<file path="src/rtl/pattern_params.sv">
// Shared width constants and FSM state encoding for the CLCT drift/busy stage.
package pattern_params;

   localparam int MXPATB     = 7;   // pattern word: hits [6:4], pattern id [3:0]
   localparam int MXKEYBX    = 8;   // extended key: {group[2:0], key-in-group}
   localparam int MXBNDB     = 5;   // bend
   localparam int MXQLTB     = 6;   // quality
   localparam int MXPATC     = 12;  // carry
   localparam int MXSUBKEYBX = 10;  // 1/8-strip key

   typedef enum logic [1:0] {
      S_IDLE  = 2'd0,
      S_DRIFT = 2'd1,
      S_HOLD  = 2'd2
   } clct_state_t;

endpackage

</file>
<file path="src/rtl/busy_group_mask.sv">
// Decodes a key group into a 3-wide busy mask (g-1, g, g+1), clipped to groups 0..6.
module busy_group_mask (
   input  logic [2:0] grp,
   output logic [6:0] mask
);

   logic [2:0] g;
   logic [6:0] center;

   // Clip group 7 onto group 6 and spread the one-hot centre to its neighbours
   always_comb begin
      g      = (grp > 3'd6) ? 3'd6 : grp;
      center = 7'd1 << g;
      // Shifting left past bit 6 drops naturally, which clips the top edge
      mask   = center | (center << 1) | (center >> 1);
   end

endmodule

</file>
<file path="src/rtl/clct_drift_busy.sv">
// CLCT drift/busy stage: holds the best qualified pattern open for drift_dly bx,
// emits it as a one-cycle strobe, then asserts per-group busy for busy_width bx.
module clct_drift_busy #(
   parameter int MXPATB     = pattern_params::MXPATB,
   parameter int MXKEYBX    = pattern_params::MXKEYBX,
   parameter int MXBNDB     = pattern_params::MXBNDB,
   parameter int MXQLTB     = pattern_params::MXQLTB,
   parameter int MXPATC     = pattern_params::MXPATC,
   parameter int MXSUBKEYBX = pattern_params::MXSUBKEYBX
) (
   input  logic                  clock,
   input  logic                  global_reset,
   input  logic [MXPATB-1:0]     best_pat,
   input  logic [MXKEYBX-1:0]    best_key,
   input  logic [MXBNDB-1:0]     best_bend,
   input  logic [MXPATC-1:0]     best_carry,
   input  logic [MXSUBKEYBX-1:0] best_subkey,
   input  logic [MXQLTB-1:0]     best_qlt,
   input  logic                  best_bsy,
   input  logic [2:0]            hit_thresh,
   input  logic [3:0]            pid_thresh,
   input  logic [2:0]            drift_dly,
   input  logic [3:0]            busy_width,
   output logic                  clct_vld,
   output logic [MXPATB-1:0]     clct_pat,
   output logic [MXKEYBX-1:0]    clct_key,
   output logic [MXBNDB-1:0]     clct_bend,
   output logic [MXPATC-1:0]     clct_carry,
   output logic [MXSUBKEYBX-1:0] clct_subkey,
   output logic [MXQLTB-1:0]     clct_qlt,
   output logic [6:0]            bsy_out,
   output logic [7:0]            lost_cnt
);
   import pattern_params::*;

   // Input stage
   logic [MXPATB-1:0]     r_pat;
   logic [MXKEYBX-1:0]    r_key;
   logic [MXBNDB-1:0]     r_bend;
   logic [MXPATC-1:0]     r_carry;
   logic [MXSUBKEYBX-1:0] r_subkey;
   logic [MXQLTB-1:0]     r_qlt;
   logic                  r_bsy;

   // Candidate held open during drift
   logic [MXPATB-1:0]     c_pat;
   logic [MXKEYBX-1:0]    c_key;
   logic [MXBNDB-1:0]     c_bend;
   logic [MXPATC-1:0]     c_carry;
   logic [MXSUBKEYBX-1:0] c_subkey;
   logic [MXQLTB-1:0]     c_qlt;

   // Candidate after this cycle's comparison
   logic [MXPATB-1:0]     nxt_pat;
   logic [MXKEYBX-1:0]    nxt_key;
   logic [MXBNDB-1:0]     nxt_bend;
   logic [MXPATC-1:0]     nxt_carry;
   logic [MXSUBKEYBX-1:0] nxt_subkey;
   logic [MXQLTB-1:0]     nxt_qlt;
   logic [6:0]            nxt_mask;

   clct_state_t state;
   logic [2:0]  drift_cnt;
   logic [3:0]  hold_cnt;
   logic        hit_ok;
   logic        better;
   logic        take;
   logic        emit;

   // Register every sorter output so qualification sees a stable word
   // NOTE: sequential state uses non-blocking (<=) so all flops update together at the edge.
   always_ff @(posedge clock) begin
      if (global_reset) begin
         r_pat    <= '0;
         r_key    <= '0;
         r_bend   <= '0;
         r_carry  <= '0;
         r_subkey <= '0;
         r_qlt    <= '0;
         r_bsy    <= 1'b0;
      end else begin
         r_pat    <= best_pat;
         r_key    <= best_key;
         r_bend   <= best_bend;
         r_carry  <= best_carry;
         r_subkey <= best_subkey;
         r_qlt    <= best_qlt;
         r_bsy    <= best_bsy;
      end
   end

   // Qualification and candidate selection; ties on rank keep the older candidate
   always_comb begin
      // NOTE: every combinational output gets a default first so no latch is inferred.
      nxt_pat    = c_pat;
      nxt_key    = c_key;
      nxt_bend   = c_bend;
      nxt_carry  = c_carry;
      nxt_subkey = c_subkey;
      nxt_qlt    = c_qlt;

      hit_ok = !r_bsy && (r_pat[6:4] >= hit_thresh) && (r_pat[3:0] >= pid_thresh)
               && (r_key[7:5] != 3'd7);
      better = r_pat[6:1] > c_pat[6:1];
      take   = hit_ok && ((state == S_IDLE) || ((state == S_DRIFT) && better));

      // A lowered drift_dly mid-window ends the window rather than wrapping the counter
      emit   = ((state == S_IDLE) && hit_ok && (drift_dly == 3'd0))
               || ((state == S_DRIFT) && (drift_cnt >= drift_dly));

      if (take) begin
         nxt_pat    = r_pat;
         nxt_key    = r_key;
         nxt_bend   = r_bend;
         nxt_carry  = r_carry;
         nxt_subkey = r_subkey;
         nxt_qlt    = r_qlt;
      end
   end

   busy_group_mask u_mask (
      .grp  (nxt_key[7:5]),
      .mask (nxt_mask)
   );

   // Drift/hold FSM with registered CLCT, busy mask and lost-hit counter
   always_ff @(posedge clock) begin
      if (global_reset) begin
         state       <= S_IDLE;
         drift_cnt   <= '0;
         hold_cnt    <= '0;
         c_pat       <= '0;
         c_key       <= '0;
         c_bend      <= '0;
         c_carry     <= '0;
         c_subkey    <= '0;
         c_qlt       <= '0;
         clct_vld    <= 1'b0;
         clct_pat    <= '0;
         clct_key    <= '0;
         clct_bend   <= '0;
         clct_carry  <= '0;
         clct_subkey <= '0;
         clct_qlt    <= '0;
         bsy_out     <= '0;
         lost_cnt    <= '0;
      end else begin
         clct_vld <= 1'b0;
         c_pat    <= nxt_pat;
         c_key    <= nxt_key;
         c_bend   <= nxt_bend;
         c_carry  <= nxt_carry;
         c_subkey <= nxt_subkey;
         c_qlt    <= nxt_qlt;

         case (state)
            S_IDLE: begin
               if (hit_ok && (drift_dly != 3'd0)) begin
                  state     <= S_DRIFT;
                  drift_cnt <= 3'd1;
               end
            end
            S_DRIFT: begin
               if (!emit) drift_cnt <= drift_cnt + 3'd1;
            end
            S_HOLD: begin
               // Hits during busy, including the exit cycle, are dropped and counted
               if (hit_ok && (lost_cnt != 8'hFF)) lost_cnt <= lost_cnt + 8'd1;
               if (hold_cnt <= 4'd1) begin
                  state   <= S_IDLE;
                  bsy_out <= '0;
               end else begin
                  hold_cnt <= hold_cnt - 4'd1;
               end
            end
            default: state <= S_IDLE;
         endcase

         if (emit) begin
            state       <= S_HOLD;
            hold_cnt    <= busy_width;
            clct_vld    <= 1'b1;
            clct_pat    <= nxt_pat;
            clct_key    <= nxt_key;
            clct_bend   <= nxt_bend;
            clct_carry  <= nxt_carry;
            clct_subkey <= nxt_subkey;
            clct_qlt    <= nxt_qlt;
            bsy_out     <= nxt_mask;
         end
      end
   end

endmodule
</file>
<file path="config.mk">
export PLATFORM = ihp-sg13g2
export DESIGN_NAME = clct_drift_busy
export DESIGN_NICKNAME = d
export VERILOG_FILES = /design/src/rtl/pattern_params.sv /design/src/rtl/busy_group_mask.sv /design/src/rtl/clct_drift_busy.sv
export SDC_FILE = /design/constraint.sdc
export NUM_CORES = 1
export LEC_CHECK = 0
export BUFFER_PORTS_ARGS = -buffer_cell sg13g2_buf_2
export CORE_MARGIN = 30
export CORE_UTILIZATION = 51
export CTS_BUF_LIST = sg13g2_buf_16
export CTS_CLUSTER_DIAMETER = 30
export DETAILED_ROUTE_END_ITERATION = 10
export PLACE_DENSITY = 0.79
export SETUP_SLACK_MARGIN = 0.05
export SLEW_MARGIN = 20
export SYNTH_ARGS = -nofsm -noshare
export SYNTH_HDL_FRONTEND = slang
export SYNTH_SLANG_ARGS = --single-unit
</file>
<file path="constraint.sdc">
create_clock -name clock -period 1.4 [get_ports clock]
set_input_delay 0.14 -clock clock [delete_from_list [all_inputs] [get_ports clock]]
set_output_delay 0.14 -clock clock [all_outputs]
set_load 0.01 [all_outputs]
</file>
# ---- Yosys cells after proc, flatten, opt, wreduce, memory -nomap -nowiden
# Cells that the tools add are included.
dict set report word_totals {
  register_bits 170
  output_inout_bits 64
}
dict set report classes {
  n_addsub 3
  magnitude_cmp 6
  eq_ne 11
  shifts 1
  muxes 21
  bitwise 3
  reduce_logical 26
}
# operator count
set ops {}
lappend ops {{two-way mux 7 bit} 4}
lappend ops {{two-way mux 12 bit} 1}
lappend ops {{two-way mux 4 bit} 3}
lappend ops {{logical AND 1 bit} 10}
lappend ops {{two-way mux 10 bit} 1}
lappend ops {{two-way mux 3 bit} 3}
lappend ops {{AND reduction 3 bit} 3}
lappend ops {{adder 8 x 1 -> 8 bit (second input constant)} 1}
lappend ops {{two-way mux 8 bit} 1}
lappend ops {{inequality test 2 bit (second input constant)} 4}
lappend ops {{inequality test 8 bit (second input constant)} 1}
lappend ops {{OR 7 x 6 -> 7 bit} 1}
lappend ops {{OR 7 bit} 1}
lappend ops {{<< shifter 1 x 3 -> 7 bit (first input constant)} 1}
lappend ops {{>= comparator 3 bit} 2}
lappend ops {{> comparator 6 bit} 1}
lappend ops {{two-way mux 2 bit} 3}
lappend ops {{two-way mux 6 bit} 1}
lappend ops {{inequality test 3 bit (second input constant)} 2}
lappend ops {{case mux 2 bit (3 select lines)} 1}
lappend ops {{case mux 3 bit (2 select lines)} 1}
lappend ops {{AND reduction 2 bit} 3}
lappend ops {{nonzero test 2 bit} 3}
lappend ops {{two-way mux 5 bit} 1}
lappend ops {{17 further kinds} 18}

# ---- Depth between registers and ports, before layout
# Gate-level depths: netlist of run 1.
dict set report depth {
  ltp_word 12
  mapped_depth 12
  depth_no_buf 7
}

# ---- Hierarchy
# From an unflattened synthesis of run 1, not the netlist that was laid out.
dict set report hier_totals {
  hier_cells 705
  area_unflattened_um2 13190.6
}
# mod n_inst cells_each area_per_inst_um2 seq_area_each_um2
set modules_own_cells {}
lappend modules_own_cells {clct_drift_busy 1 695 13096.2 8328.1}
lappend modules_own_cells {busy_group_mask 1 10 94.3 0.0}

# ---- Worst setup path after synthesis of run 1
# OpenSTA, ideal clock, no wires.
dict set report synth_path {
  path_kind {register to register}
  startpoint {reg r_key[7]}
  endpoint {reg clct_bend[0]}
  setup_time_ns 0.122
  arrival_time_ns 1.208
  path_slack_ns 0.070
  path_stages_with_launch 13
  path_buffers 5
  synth_period_minus_slack_ns 1.330
  cell_sequence {dfrbpq_1 buf_8 and3_1 nor4_2 o21ai_1 buf_4 nor4_2 buf_4 nand2b_2 buf_8 buf_16 a22oi_1 o21ai_1}
}
dict set report synth_between {
  elab_chain_cells 5
  word_cells_on_any_way 7
  cone_classes {eq/ne: 1; mux: 1; reduce/logical: 5}
}
# item line_no
set synth_lines {}
lappend synth_lines {{start, declared} clct_drift_busy.sv:38} ;# logic [MXKEYBX-1:0] r_key;
lappend synth_lines {{start signal, assigned} clct_drift_busy.sv:83} ;# r_key <= best_key;
lappend synth_lines {{inequality test 3 bit (*)} clct_drift_busy.sv:103} ;# && (r_key[7:5] != 3'd7);
lappend synth_lines {{logical AND 1 bit (*)} clct_drift_busy.sv:103}
lappend synth_lines {{logical AND 1 bit (2 in a row)} clct_drift_busy.sv:108} ;# emit = ((state == S_IDLE) && hit_ok && (drift_dly == 3'd0))
lappend synth_lines {{logical OR 1 bit} clct_drift_busy.sv:109} ;# || ((state == S_DRIFT) && (drift_cnt >= drift_dly));
lappend synth_lines {{end signal, assigned} clct_drift_busy.sv:185} ;# clct_bend <= nxt_bend;
lappend synth_lines {{end, declared} clct_drift_busy.sv:27} ;# output logic [MXBNDB-1:0] clct_bend,
# Every way passes the cells marked *; elsewhere a longest branch is shown, timed or not.
# A chain may end at the register's enable or synchronous reset.

# ---- Worst setup path in the final report of run 1
dict set report layout_path {
  startpoint {reg r_pat[2]}
  endpoint {reg clct_qlt[1]}
}
dict set report layout_between {
  elab_chain_cells 6
  word_cells_on_any_way 11
  cone_classes {order compare: 2; mux: 1; reduce/logical: 8}
}
# item line_no
set layout_lines {}
lappend layout_lines {{start, declared} clct_drift_busy.sv:37} ;# logic [MXPATB-1:0] r_pat;
lappend layout_lines {{start signal, assigned} clct_drift_busy.sv:82} ;# r_pat <= best_pat;
lappend layout_lines {{parallel branches: the longest is 6 deep, another holds > comparator 6 bit} -}
lappend layout_lines {{end signal, assigned} clct_drift_busy.sv:188} ;# clct_qlt <= nxt_qlt;
lappend layout_lines {{end, declared} clct_drift_busy.sv:30} ;# output logic [MXQLTB-1:0] clct_qlt,
# Several ways; the timed one is not identified.

==> impl_metrics.csv, run 1 <==
group,metric,value,unit
synthesis,ys_types,33,
synthesis,muxShareOfSynthArea,0.136,%
timing,rsz0062_at_grt,"true",
synthesis,synth_area_leader_cell,"dfrbpq_1",
outcome,violations,"max-fanout violations, negative setup slack",
worst_setup_path,cp.arrival,1.63,ns
timing,worst_slew_pin_slew,0.224,ns
timing,relSlewSlack,91.1,%
synthesis,ys_ff_latch,170,
cts,cts_num_sinks,170,
die,rows,42,
pwr,powerDensity,725,mW/mm²
synthesis,syn_area,0.0134,mm²
synthesis,synth_comb_area_leader,"simple AND/OR/NAND/NOR gates",
global_route,grt.overflow.total,0,
timing,hold_violations,0,
timing,fin_ws,-0.0662,ns
timing,period_minus_slack,1.47,ns
min_path,worstHoldStart,"best_key[5]",
worst_setup_path,critPathCaptureType,"flop",
synthesis,synth-compound-area-share,10.6,%
global_route,grt_pass1_wl,44300,µm
cells_and_area,synthToLayoutAreaGrowth,47.8,%
worst_setup_path,rrSetupSlack,-0.07,ns
cells_and_area,regArea,0.00834,mm²
timing,setup-violations-final,68,
job,cap_viol_max_count,0,
route,drt-total-wl,29400,µm
timing,whs,0.0229,ns
timing,drv_fanout,1,
die,start_util,52.2,%
synthesis,avgSynthCellArea,19.2,µm²
min_path,hold_path_class,"input port to flop",
cts,clkTransAtPathRegs,0.02,ns
timing,maxSlewViolCount,0,
synthesis,synth_top_area_share,62.4,%
outcome,status,"finished, violations left",
cells_and_area,drive_gt1_share,23.3,%
route,postRouteAntennaNets,0,
place,gp_congestion,0.525,
global_route,grt_pass1_vias,6409,
die,io_pins,129,
cells_and_area,multi_input_comb_area,0.00428,mm²
cells_and_area,nNetsFinal,1221,
worst_setup_path,path_class,"flop to flop",
pwr,total_leakage_power,551,nW
cts,cts_tree,"built",
timing,finClkSkew,0.00662,ns
die,core_area,0.0256,mm²
worst_setup_path,crit_required,1.57,ns
worst_setup_path,cp-start-kind,"flop",
global_route,antenna_found_initial,0,
synthesis,syn_inst,695,
route,dr_total_vias,6135,
min_path,holdPathStages,2,
synthesis,synth_xor_area_share,0.870,%
route,drc,0,
cts,cts_buffers,49,
route,drt_iter0_drc,300,
place,hpwl,21300,µm
cts,root_buffer,"buf_16",
cts,clock_path_buffers,3,
die,die_w,222,µm
pwr,peakVddDrop,0.0153,V
cts,clk_latency,0.29,ns
global_route,grt_util_all_layers,7.91,%
synthesis,seq_area_frac_synth,62.4,%
synthesis,ys_top_cells_by_area,"dfrbpq_1, nor2b_1, nor2_1, o21ai_1, a22oi_1",
place,port_buffers,128,
synthesis,synth-simple-area-share,19.8,%
cells_and_area,nFillCells,997,
timing,clock.fmax,682,MHz
worst_setup_path,reg2reg_from,"r_pat[2]$_SDFF_PP0_",
cells_and_area,postLayoutCoreUtil,77.1,%
route,drt-pass1-iter-count,4,
cts,h-tree-depth,5,
worst_setup_path,critPathMaxFanout,8,
global_route,grt_max_degree,17,
synthesis,yosysWarnings,1,
route,wl_per_cell,25.2,µm
min_path,hold_end,"r_key[5]$_SDFF_PP0_",
die,dieArea,0.0492,mm²
die,nWellTaps,0,
timing,finalCritPeriodShare,105,%
route,avgViaCountPerCell,5.27,
cells_and_area,n_antenna_cell,0,
worst_setup_path,worstReg2RegEnd,"clct_qlt[1]$_SDFFE_PP0P_",
worst_setup_path,r2r_cells,11,
die,die_h,222,µm
[repair_timing]
item	in CTS	in global routing
hold buffers	42	3
pin swaps	42	32
gates resized for setup	26	32
hold endpoints to repair	42	3
setup buffers	14	10
endpoints found under the setup margin	103	117
[kinds of logic after synthesis]
kind of cell | Yosys count
XOR/XNOR | 8
multiplexers | 1
buffers and inverters | 70
AND/OR/NAND/NOR | 305
flip-flops | 170
other | 1
AO/OA/AOI/OAI | 140
[area by class of cell]
cell class / instances / share of cell area [%]
clock inverter: 10 / 0.276
clock buffer: 49 / 11.3
inverter: 17 / 0.487
sequential: 170 / 42.2
tie: 170 / 6.25
timing repair buffer: 294 / 17.8
multi-input combinational: 454 / 21.7
[through the flow]
step | setup WS, ns | total power [W] | cell area, µm² | instances | setup TNS [ns]
final | -0.0662 | 0.0143 | 19700 | 1164 | -1.47
after global routing | -0.150 | 0.0146 | 19700 | 1164 | -9.24
after CTS | -0.0392 | 0.0143 | 19500 | 1153 | -0.241
after detailed placement | -0.0684 | 0.00722 | 16200 | 1038 | -2.09
after global placement | -0.0218 | 0.00721 | 16200 | 1038 | -0.264
after floorplan | 0.0699 | 0.00707 | 14600 | 864 | 0
[flip-flops by register name, indices dropped and copies added (netlist names), 8 cells and up]
| name | flops |
|---|---|
| c_carry | 12 |
| clct_carry | 12 |
| r_carry | 12 |
| c_subkey | 10 |
| clct_subkey | 10 |
| r_subkey | 10 |
| c_key | 8 |
| clct_key | 8 |
| lost_cnt | 8 |
| r_key | 8 |
[layout by cell type, fill, tap and decap left out, drive strengths merged]
cell,instances
and2,6
inv,27
nor4,3
nor2b,106
and4,1
a21oi,14
a221oi,7
or2,3
nand4,3
mux2,1
a21o,5
or4,6
dlygate4sd3,45
nand3b,2
nor3,18
and3,4
nand2b,7
a22oi,50
xnor2,1
dfrbpq,170
nand2,53
o21ai,64
nand3,11
buf,298
tiehi,170
xor2,7
nor2,82
[how the worst max path moves through the flow]
| stage | end | start | depth (start not counted) | slack [ns] |
|---|---|---|---|---|
| global route | clct_carry[5]$_SDFFE_PP0P_ | r_pat[1]$_SDFF_PP0_ | 11 | -0.15 |
| global placement | clct_qlt[1]$_SDFFE_PP0P_ | hit_thresh[2] | 10 | -0.02 |
| floorplan | clct_bend[0]$_SDFFE_PP0P_ | r_key[7]$_SDFF_PP0_ | 12 | 0.07 |
| finish | clct_qlt[1]$_SDFFE_PP0P_ | r_pat[2]$_SDFF_PP0_ | 11 | -0.07 |
| CTS | clct_subkey[1]$_SDFFE_PP0P_ | c_pat[4]$_SDFF_PP0_ | 10 | -0.04 |
| detailed placement | clct_subkey[1]$_SDFFE_PP0P_ | hit_thresh[0] | 11 | -0.07 |
[cell usage after synthesis]
master / count
dfrbpq_1: 170
nor2b_1: 106
nor2_1: 82
o21ai_1: 64
nand2_1: 53
a22oi_1: 50
buf_1: 20
inv_1: 16
nor3_1: 16
a21oi_1: 14
buf_2: 14
buf_4: 11
nand3_1: 11
a221oi_1: 7
xor2_1: 7
and2_1: 6
nand2b_1: 6
or4_1: 6
a21o_1: 5
buf_16: 5
and3_1: 4
buf_8: 3
nand4_1: 3
nor4_2: 3
or2_1: 3
nand3b_1: 2
nor3_2: 2
and4_1: 1
inv_2: 1
mux2_1: 1
nand2b_2: 1
tiehi: 1
xnor2_1: 1
[worst max-delay path: stages, from the launching register on]
cell      delay (ns)
dfrbpq_1        0.19
inv_1           0.04
a22oi_1         0.08
a221oi_1        0.08
buf_2           0.11
nor4_2          0.17
buf_1           0.12
nand2b_2        0.11
buf_2           0.13
buf_8           0.09
a22oi_1         0.13
o21ai_1         0.08
[layer usage]
metal	wire length (µm)	vias up	GRT usage, %
Metal3	11700	142	11.3
Metal5	0	-	0
Metal2	16900	2759	21.3
Metal1	-	3234	-
Metal4	830	0	0.0714
[report_power, final]
part | switching [W] | internal (W)
Combinational | 0.000286 | 0.000315
Clock | 0.00189 | 0.00509
Sequential | 0.0000279 | 0.00670
Total | 0.00220 | 0.0121
(Power assumes the default switching activity.)
==> run 2: changes to the inputs <==
--- a/config.mk
+++ b/config.mk
@@ -5,14 +5,14 @@
 export SDC_FILE = /design/constraint.sdc
 export NUM_CORES = 1
 export LEC_CHECK = 0
+export ABC_AREA = 1
 export BUFFER_PORTS_ARGS = -buffer_cell sg13g2_buf_2
 export CORE_MARGIN = 30
-export CORE_UTILIZATION = 51
+export CORE_UTILIZATION = 56
 export CTS_BUF_LIST = sg13g2_buf_16
 export CTS_CLUSTER_DIAMETER = 30
 export DETAILED_ROUTE_END_ITERATION = 10
-export PLACE_DENSITY = 0.79
-export SETUP_SLACK_MARGIN = 0.05
+export PLACE_DENSITY = 0.83
 export SLEW_MARGIN = 20
 export SYNTH_ARGS = -nofsm -noshare
 export SYNTH_HDL_FRONTEND = slang
==> constraint.sdc (replaced) <==
create_clock -name clock -period 1.6 [get_ports clock]
set_input_delay 0.16 -clock clock [delete_from_list [all_inputs] [get_ports clock]]
set_output_delay 0.16 -clock clock [all_outputs]
set_load 0.01 [all_outputs]
==> run 2 against run 1 <==
Compared with the run above:
- the flow finishes with violations (max-fanout violations)
- core utilization is 0.85 points higher
- sequential cell count did not move
- worst setup slack better by 0.18 ns
- first-iteration DRC count shrank 7.7%
- combinational power fell by 21%
- die area fell by 7.1%
- largest power group unchanged
- highest routed layer unchanged
==> impl_metrics.csv, run 2 <==
group,metric,value,unit
cells_and_area,final_common_cell,"tiehi",
timing,whs,0.0299,ns
die,core_area,0.0232,mm²
place,gp_congestion,0.527,
cts,clk_latency,0.28,ns
timing,clock.fmax,675,MHz
global_route,antenna_found_initial,0,
route,metal2Wirelength,14600,µm
global_route,grt_pass1_wl,37400,µm
worst_setup_path,slowest_delay,0.20,ns
pwr,total_leakage_power,477,nW
worst_setup_path,r2r_cells,14,
timing,fin_ws,0.118,ns
die,io_pins,129,
synthesis,synth_area_leader_cell,"dfrbpq_1",
route,drc,0,
synthesis,ys_ff_latch,170,
cts,cts_num_sinks,170,
pwr,power_switching,0.00188,W
global_route,grt.overflow.total,0,
route,postRouteAntennaNets,0,
min_path,holdPathStages,2,
die,die_h,214,µm
cells_and_area,regArea,0.00833,mm²
cts,h-tree-depth,5,
place,port_buffers,128,
timing,relSlewSlack,91.5,%
synthesis,ys_top_cells_by_area,"dfrbpq_1, o21ai_1, nand2_1, nor2_1, nand2b_2",
pwr,netSwitchingFraction,15.1,%
cells_and_area,drive_gt1_share,25.3,%
cts,cts_buffers,49,
min_path,hold_path_class,"input port to flop",
cts,cts_tree,"built",
timing,setup-violations-final,0,
timing,worst_slew_pin_slew,0.213,ns
timing,finalCritPeriodShare,92.6,%
timing,finClkSkew,0.00383,ns
pwr,p_int,0.0106,W
cts,root_buffer,"buf_16",
route,drt_iter0_drc,277,
worst_setup_path,critPathBufInv,4,
worst_setup_path,cp-start-kind,"flop",
job,cap_viol_max_count,0,
pwr,power_frac_seq,47.8,%
global_route,grt_max_degree,17,
die,nWellTaps,0,
global_route,grt_pass1_vias,5452,
outcome,violations,"max-fanout violations",
route,dr_total_vias,5331,
worst_setup_path,path_class,"flop to flop",
global_route,grt_util_all_layers,7.28,%
synthesis,avgSynthCellArea,19.2,µm²
route,metal4WireLength,705,µm
worst_setup_path,critPathSlowestCell,"dfrbpq_2",
route,avgViaCountPerCell,4.90,
cts,clock_path_buffers,3,
worst_setup_path,crit_end,"clct_qlt[0]$_SDFFE_PP0P_",
die,dieArea,0.0457,mm²
worst_setup_path,path_delay_family,"simple AND/OR/NAND/NOR gates",
worst_setup_path,crit_required,1.75,ns
cells_and_area,reg_top3,"c_carry (12), clct_carry (12), r_carry (12)",
cells_and_area,mostFrequentLayoutCells,"tiehi, dfrbpq_1, buf_2, o21ai_1, nand2_1",
timing,maxSlewViolCount,0,
timing,drv_fanout,1,
route,dr_wl_metal3,10000,µm
worst_setup_path,cp.arrival,1.63,ns
pwr,clkPwrFrac,48.4,%
die,rows,40,
synthesis,synthTopCellsByCount,"dfrbpq_1, o21ai_1, nand2_1",
synthesis,synth_top_area_share,62.8,%
worst_setup_path,rrSetupSlack,0.12,ns
cells_and_area,n_antenna_cell,0,
cells_and_area,nNetsFinal,1146,
die,start_util,57.1,%
die,die_w,214,µm
route,drt-total-wl,25300,µm
worst_setup_path,critPathCaptureType,"flop",
timing,hold_violations,0,
synthesis,yosysWarnings,1,
worst_setup_path,reg2reg_from,"r_pat[2]$_SDFF_PP0_",
worst_setup_path,worstReg2RegEnd,"clct_qlt[0]$_SDFFE_PP0P_",
synthesis,syn_inst,690,
place,hpwl,19300,µm
synthesis,syn_area,0.0133,mm²
synthesis,synth_ff_type,"dfrbpq_1",
worst_setup_path,crit_chain,"inv_2 -> nor2_1 -> a21oi_1 -> nand2_1 -> nand2_1 -> nand2_2 -> nand2_2 -> nor2_2 -> nand2_2 -> buf_8 -> buf_2 -> buf_4 -> o21ai_1 -> o21ai_1",
worst_setup_path,critPathMaxFanout,8,
cells_and_area,multi_input_comb_area,0.00403,mm²
worst_setup_path,cp.depth,14,
timing,period_minus_slack,1.48,ns
worst_setup_path,critPathLaunch,"r_pat[2]$_SDFF_PP0_",
pwr,peakVddDrop,0.00864,V
cells_and_area,nFillCells,913,
route,wl_per_cell,23.2,µm
outcome,status,"finished, violations left",
pwr,combPwrFrac,3.8,%
worst_setup_path,cpMostUsedCell,"nand2_2",
synthesis,seq_area_frac_synth,62.8,%
cells_and_area,synthToLayoutAreaGrowth,36.6,%
cts,clkTransAtPathRegs,0.02,ns
pwr,powerDensity,689,mW/mm²
synthesis,ys_types,30,
synthesis,yosysMostFrequentCell,"dfrbpq_1",
place,pre_cts_slack,0.0680,ns
route,drt-pass1-iter-count,4,
[run 2: cells by family after synthesis]
group	synth area share, %
other	0.0548
AND/OR/NAND/NOR	21.0
AO/OA/AOI/OAI	8.95
buffers and inverters	6.69
XOR/XNOR	0.438
flip-flops	62.8
[run 2: worst min path at each step]
stage	start	endpoint
finish	best_subkey[8]	r_subkey[8]$_SDFF_PP0_
global placement	clct_carry[9]$_SDFFE_PP0P_	clct_carry[9]$_SDFFE_PP0P_
detailed placement	clct_qlt[4]$_SDFFE_PP0P_	clct_qlt[4]$_SDFFE_PP0P_
global route	best_pat[6]	r_pat[6]$_SDFF_PP0_
CTS	best_key[5]	r_key[5]$_SDFF_PP0_
floorplan	best_bend[0]	r_bend[0]$_SDFF_PP0_
[run 2: layout make-up]
type,count,share of cell area (%)
Clock buffer,49,12.3
Clock inverter,10,0.301
Inverter,43,1.41
Multi-Input combinational cell,443,22.3
Sequential cell,170,46.0
Tie cell,170,6.82
Timing Repair Buffer,204,10.9
[run 2: metal layers]
layer / vias up / part of all wire (%) / global-route usage [%]
Metal3: 79 / 40 / 10.5
Metal1: 2982 / - / -
Metal5: - / 0 / 0
Metal4: 0 / 2.8 / 0.163
Metal2: 2270 / 58 / 19.5
[run 2: power groups by stage]
stage                     Clock [W]  Sequential, W  Combinational [W]
after floorplan                   0        0.00598           0.000337
after global placement            0        0.00599           0.000424
after detailed placement          0        0.00599           0.000437
after CTS                   0.00608        0.00596           0.000446
after global routing        0.00626        0.00596           0.000531
final                       0.00603        0.00596           0.000477
[run 2: stage by stage]
| stage | instances | instance area [µm²] | util, % | TNS (ns) | total power [W] |
|---|---|---|---|---|---|
| 2_1_floorplan | 859 | 14500 | - | 0 | 0.00632 |
| 3_3_place_gp | 1012 | 15500 | 66.9 | 0 | 0.00641 |
| 3_5_place_dp | 1012 | 15500 | 66.9 | 0 | 0.00643 |
| 4_1_cts | 1073 | 17900 | 76.9 | 0 | 0.0125 |
| 5_1_grt | 1089 | 18100 | 77.9 | -0.00224 | 0.0128 |
| 6_report | 1089 | 18100 | 77.9 | 0 | 0.0125 |
[run 2: repair_timing]
item / in CTS / in global routing
hold buffers: 2 / 11
endpoints found under the setup margin: 0 / 33
resized for setup: 0 / 11
setup buffers: 0 / 5
endpoints found under the hold margin: 2 / 11
==> run 3: changes to the inputs <==
--- a/config.mk
+++ b/config.mk
@@ -12,7 +12,7 @@
 export CTS_BUF_LIST = sg13g2_buf_16
 export CTS_CLUSTER_DIAMETER = 30
 export DETAILED_ROUTE_END_ITERATION = 10
-export PLACE_DENSITY = 0.83
+export PLACE_DENSITY = 0.82
 export SLEW_MARGIN = 20
 export SYNTH_ARGS = -nofsm -noshare
 export SYNTH_HDL_FRONTEND = slang
==> constraint.sdc (replaced) <==
create_clock -name clock -period 1.6 [get_ports clock]
set_input_delay 0.16 -clock clock [delete_from_list [all_inputs] [get_ports clock]]
set_output_delay 0.16 -clock clock [all_outputs]
set_load 0.05 [all_outputs]
==> run 3 against run 2 <==
Compared with the run above:
- the run still ends with max-fanout violations unresolved
- non-clock buffer count increased by 7
- clock skew grew 0.00084 ns
- count of clock-buffer cells in the layout did not move
- hold slack lost 0.0044 ns
- sequential cell count did not move
- worst setup slack improved by 0.014 ns
- sequential power hardly changed
- critical path depth unchanged
- clock power is 0.8% higher
- design area grew 0.23%
- global-route usage increased by 0.13 points
- fmax is 0.96% higher
- critical path type unchanged
- largest power group unchanged
==> impl_metrics.csv, run 3 (synthesis results as in run 2) <==
group,metric,value,unit
route,wl_per_cell,23.5,µm
pwr,peakVddDrop,0.00622,V
cells_and_area,final_common_cell,"tiehi",
global_route,grt_max_degree,17,
global_route,grt_pass1_vias,5430,
cts,h-tree-depth,5,
job,cap_viol_max_count,0,
cells_and_area,regArea,0.00834,mm²
cells_and_area,nFillCells,905,
min_path,hold_path_class,"input port to flop",
worst_setup_path,path_class,"flop to flop",
place,gp_congestion,0.534,
die,die_h,214,µm
timing,maxSlewViolCount,0,
timing,clock.fmax,681,MHz
timing,worst_slew_pin_slew,0.200,ns
timing,setup-violations-final,0,
route,drc,0,
pwr,total_leakage_power,479,nW
route,metal2Wirelength,15300,µm
die,rows,40,
pwr,p_total,0.0125,W
worst_setup_path,cp.arrival,1.62,ns
cells_and_area,stdcell_count,1096,
cts,cts_num_sinks,170,
timing,finalCritPeriodShare,91.7,%
route,drt-total-wl,25700,µm
timing,drv_fanout,1,
worst_setup_path,crit_required,1.75,ns
outcome,violations,"max-fanout violations",
place,place_area,0.0155,mm²
cells_and_area,drive_gt1_share,25.7,%
route,metal4WireLength,366,µm
outcome,status,"finished, violations left",
timing,finClkSkew,0.00467,ns
route,avgViaCountPerCell,4.88,
die,io_pins,129,
die,nWellTaps,0,
place,hpwl,19000,µm
worst_setup_path,critPathSlowestCell,"dfrbpq_2",
die,start_util,57.1,%
timing,period_minus_slack,1.47,ns
cells_and_area,nNetsFinal,1153,
global_route,grt.overflow.total,0,
cells_and_area,n_antenna_cell,0,
cts,root_buffer,"buf_16",
die,core_area,0.0232,mm²
worst_setup_path,critPathCaptureType,"flop",
worst_setup_path,slowest_delay,0.20,ns
cells_and_area,multi_input_comb_area,0.00404,mm²
cells_and_area,final_area,0.0181,mm²
route,dr_total_vias,5352,
route,postRouteAntennaNets,0,
route,drt_iter0_drc,257,
cells_and_area,synthToLayoutAreaGrowth,36.9,%
route,dr_wl_metal3,10100,µm
cts,clkTransAtPathRegs,0.02,ns
global_route,grt_util_all_layers,7.41,%
worst_setup_path,crit_chain,"inv_2 -> nand2_2 -> o21ai_1 -> nand2_1 -> nand2_2 -> nand2_2 -> buf_1 -> nand3_1 -> nand2_2 -> nor2_2 -> buf_2 -> buf_2 -> nand2_1 -> o21ai_1",
global_route,grt_pass1_wl,37900,µm
global_route,antenna_found_initial,0,
pwr,powerDensity,691,mW/mm²
cells_and_area,reg_top3,"c_carry (12), clct_carry (12), r_carry (12)",
route,drt-pass1-iter-count,4,
timing,hold_violations,0,
cts,cts_buffers,49,
place,pre_cts_slack,0.0173,ns
worst_setup_path,critPathMaxFanout,8,
cts,clk_latency,0.29,ns
worst_setup_path,cpMostUsedCell,"nand2_2",
timing,fin_ws,0.133,ns
timing,relSlewSlack,92.0,%
cts,clock_path_buffers,3,
die,dieArea,0.0457,mm²
cells_and_area,mostFrequentLayoutCells,"tiehi, dfrbpq_1, buf_2, o21ai_1, nand2_1",
place,place_inst,1008,
worst_setup_path,cp-start-kind,"flop",
timing,rsz0062_at_grt,"true",
route,top_layer,"Metal4",
place,port_buffers,128,
cts,cts_tree,"built",
die,die_w,214,µm
[run 3: layer usage]
metal	up-vias	track usage, %
Metal3	68	10.6
Metal4	0	0
Metal1	2978	-
Metal5	-	0
Metal2	2306	20.0
[run 3: through the flow]
step | util, % | hold WS, ns | TNS, ns
floorplan | - | 0.250 | 0
global placement | 66.6 | 0.277 | 0
detailed placement | 66.6 | 0.281 | 0
CTS | 76.8 | 0.000337 | 0
global route | 78.1 | -0.000714 | -0.00915
finish | 78.1 | 0.0255 | 0
[run 3: power breakdown]
part / internal (W) / switching (W)
sequential: 0.00593 / 0.0000326
clock: 0.00445 / 0.00163
combinational: 0.000211 / 0.000284
total: 0.0106 / 0.00195
[run 3: layout make-up]
| type | count | area share, % |
|---|---|---|
| sequential | 170 | 45.9 |
| multi-input combinational | 443 | 22.3 |
| clock buffer | 49 | 12.3 |
| timing repair buffer | 211 | 11.0 |
| tie | 170 | 6.80 |
| inverter | 43 | 1.40 |
| clock inverter | 10 | 0.300 |
[run 3: path summary, 6_finish.rpt]
| path | from | to | slack, ns | depth (start not counted) |
|---|---|---|---|---|
| worst min register to register | clct_subkey[0]$_SDFFE_PP0P_ | clct_subkey[0]$_SDFFE_PP0P_ | 0.28 | 2 |
| worst max-delay path | r_pat[1]$_SDFF_PP0_ | clct_pat[3]$_SDFFE_PP0P_ | 0.13 | 14 |
| worst max register to register | r_pat[1]$_SDFF_PP0_ | clct_pat[3]$_SDFFE_PP0P_ | 0.13 | 14 |
| worst min-delay path | best_carry[7] | r_carry[7]$_SDFF_PP0_ | 0.03 | 2 |
[run 3: critical path: cells and delay by family, from the launching register on]
kind                   cells  cell delay, ns
AO/OA/AOI/OAI              2            0.12
AND/OR/NAND/NOR            8            0.61
flip-flops                 1            0.20
buffers and inverters      4            0.42
[run 3: timing repair]
item | in CTS | in global routing
setup buffers | 3 | 9
setup endpoints to repair | 9 | 85
gates resized for setup | 2 | 16
cloned | 0 | 0
endpoints found under the hold margin | 5 | 12
pin swaps | 4 | 11
hold buffers | 5 | 12
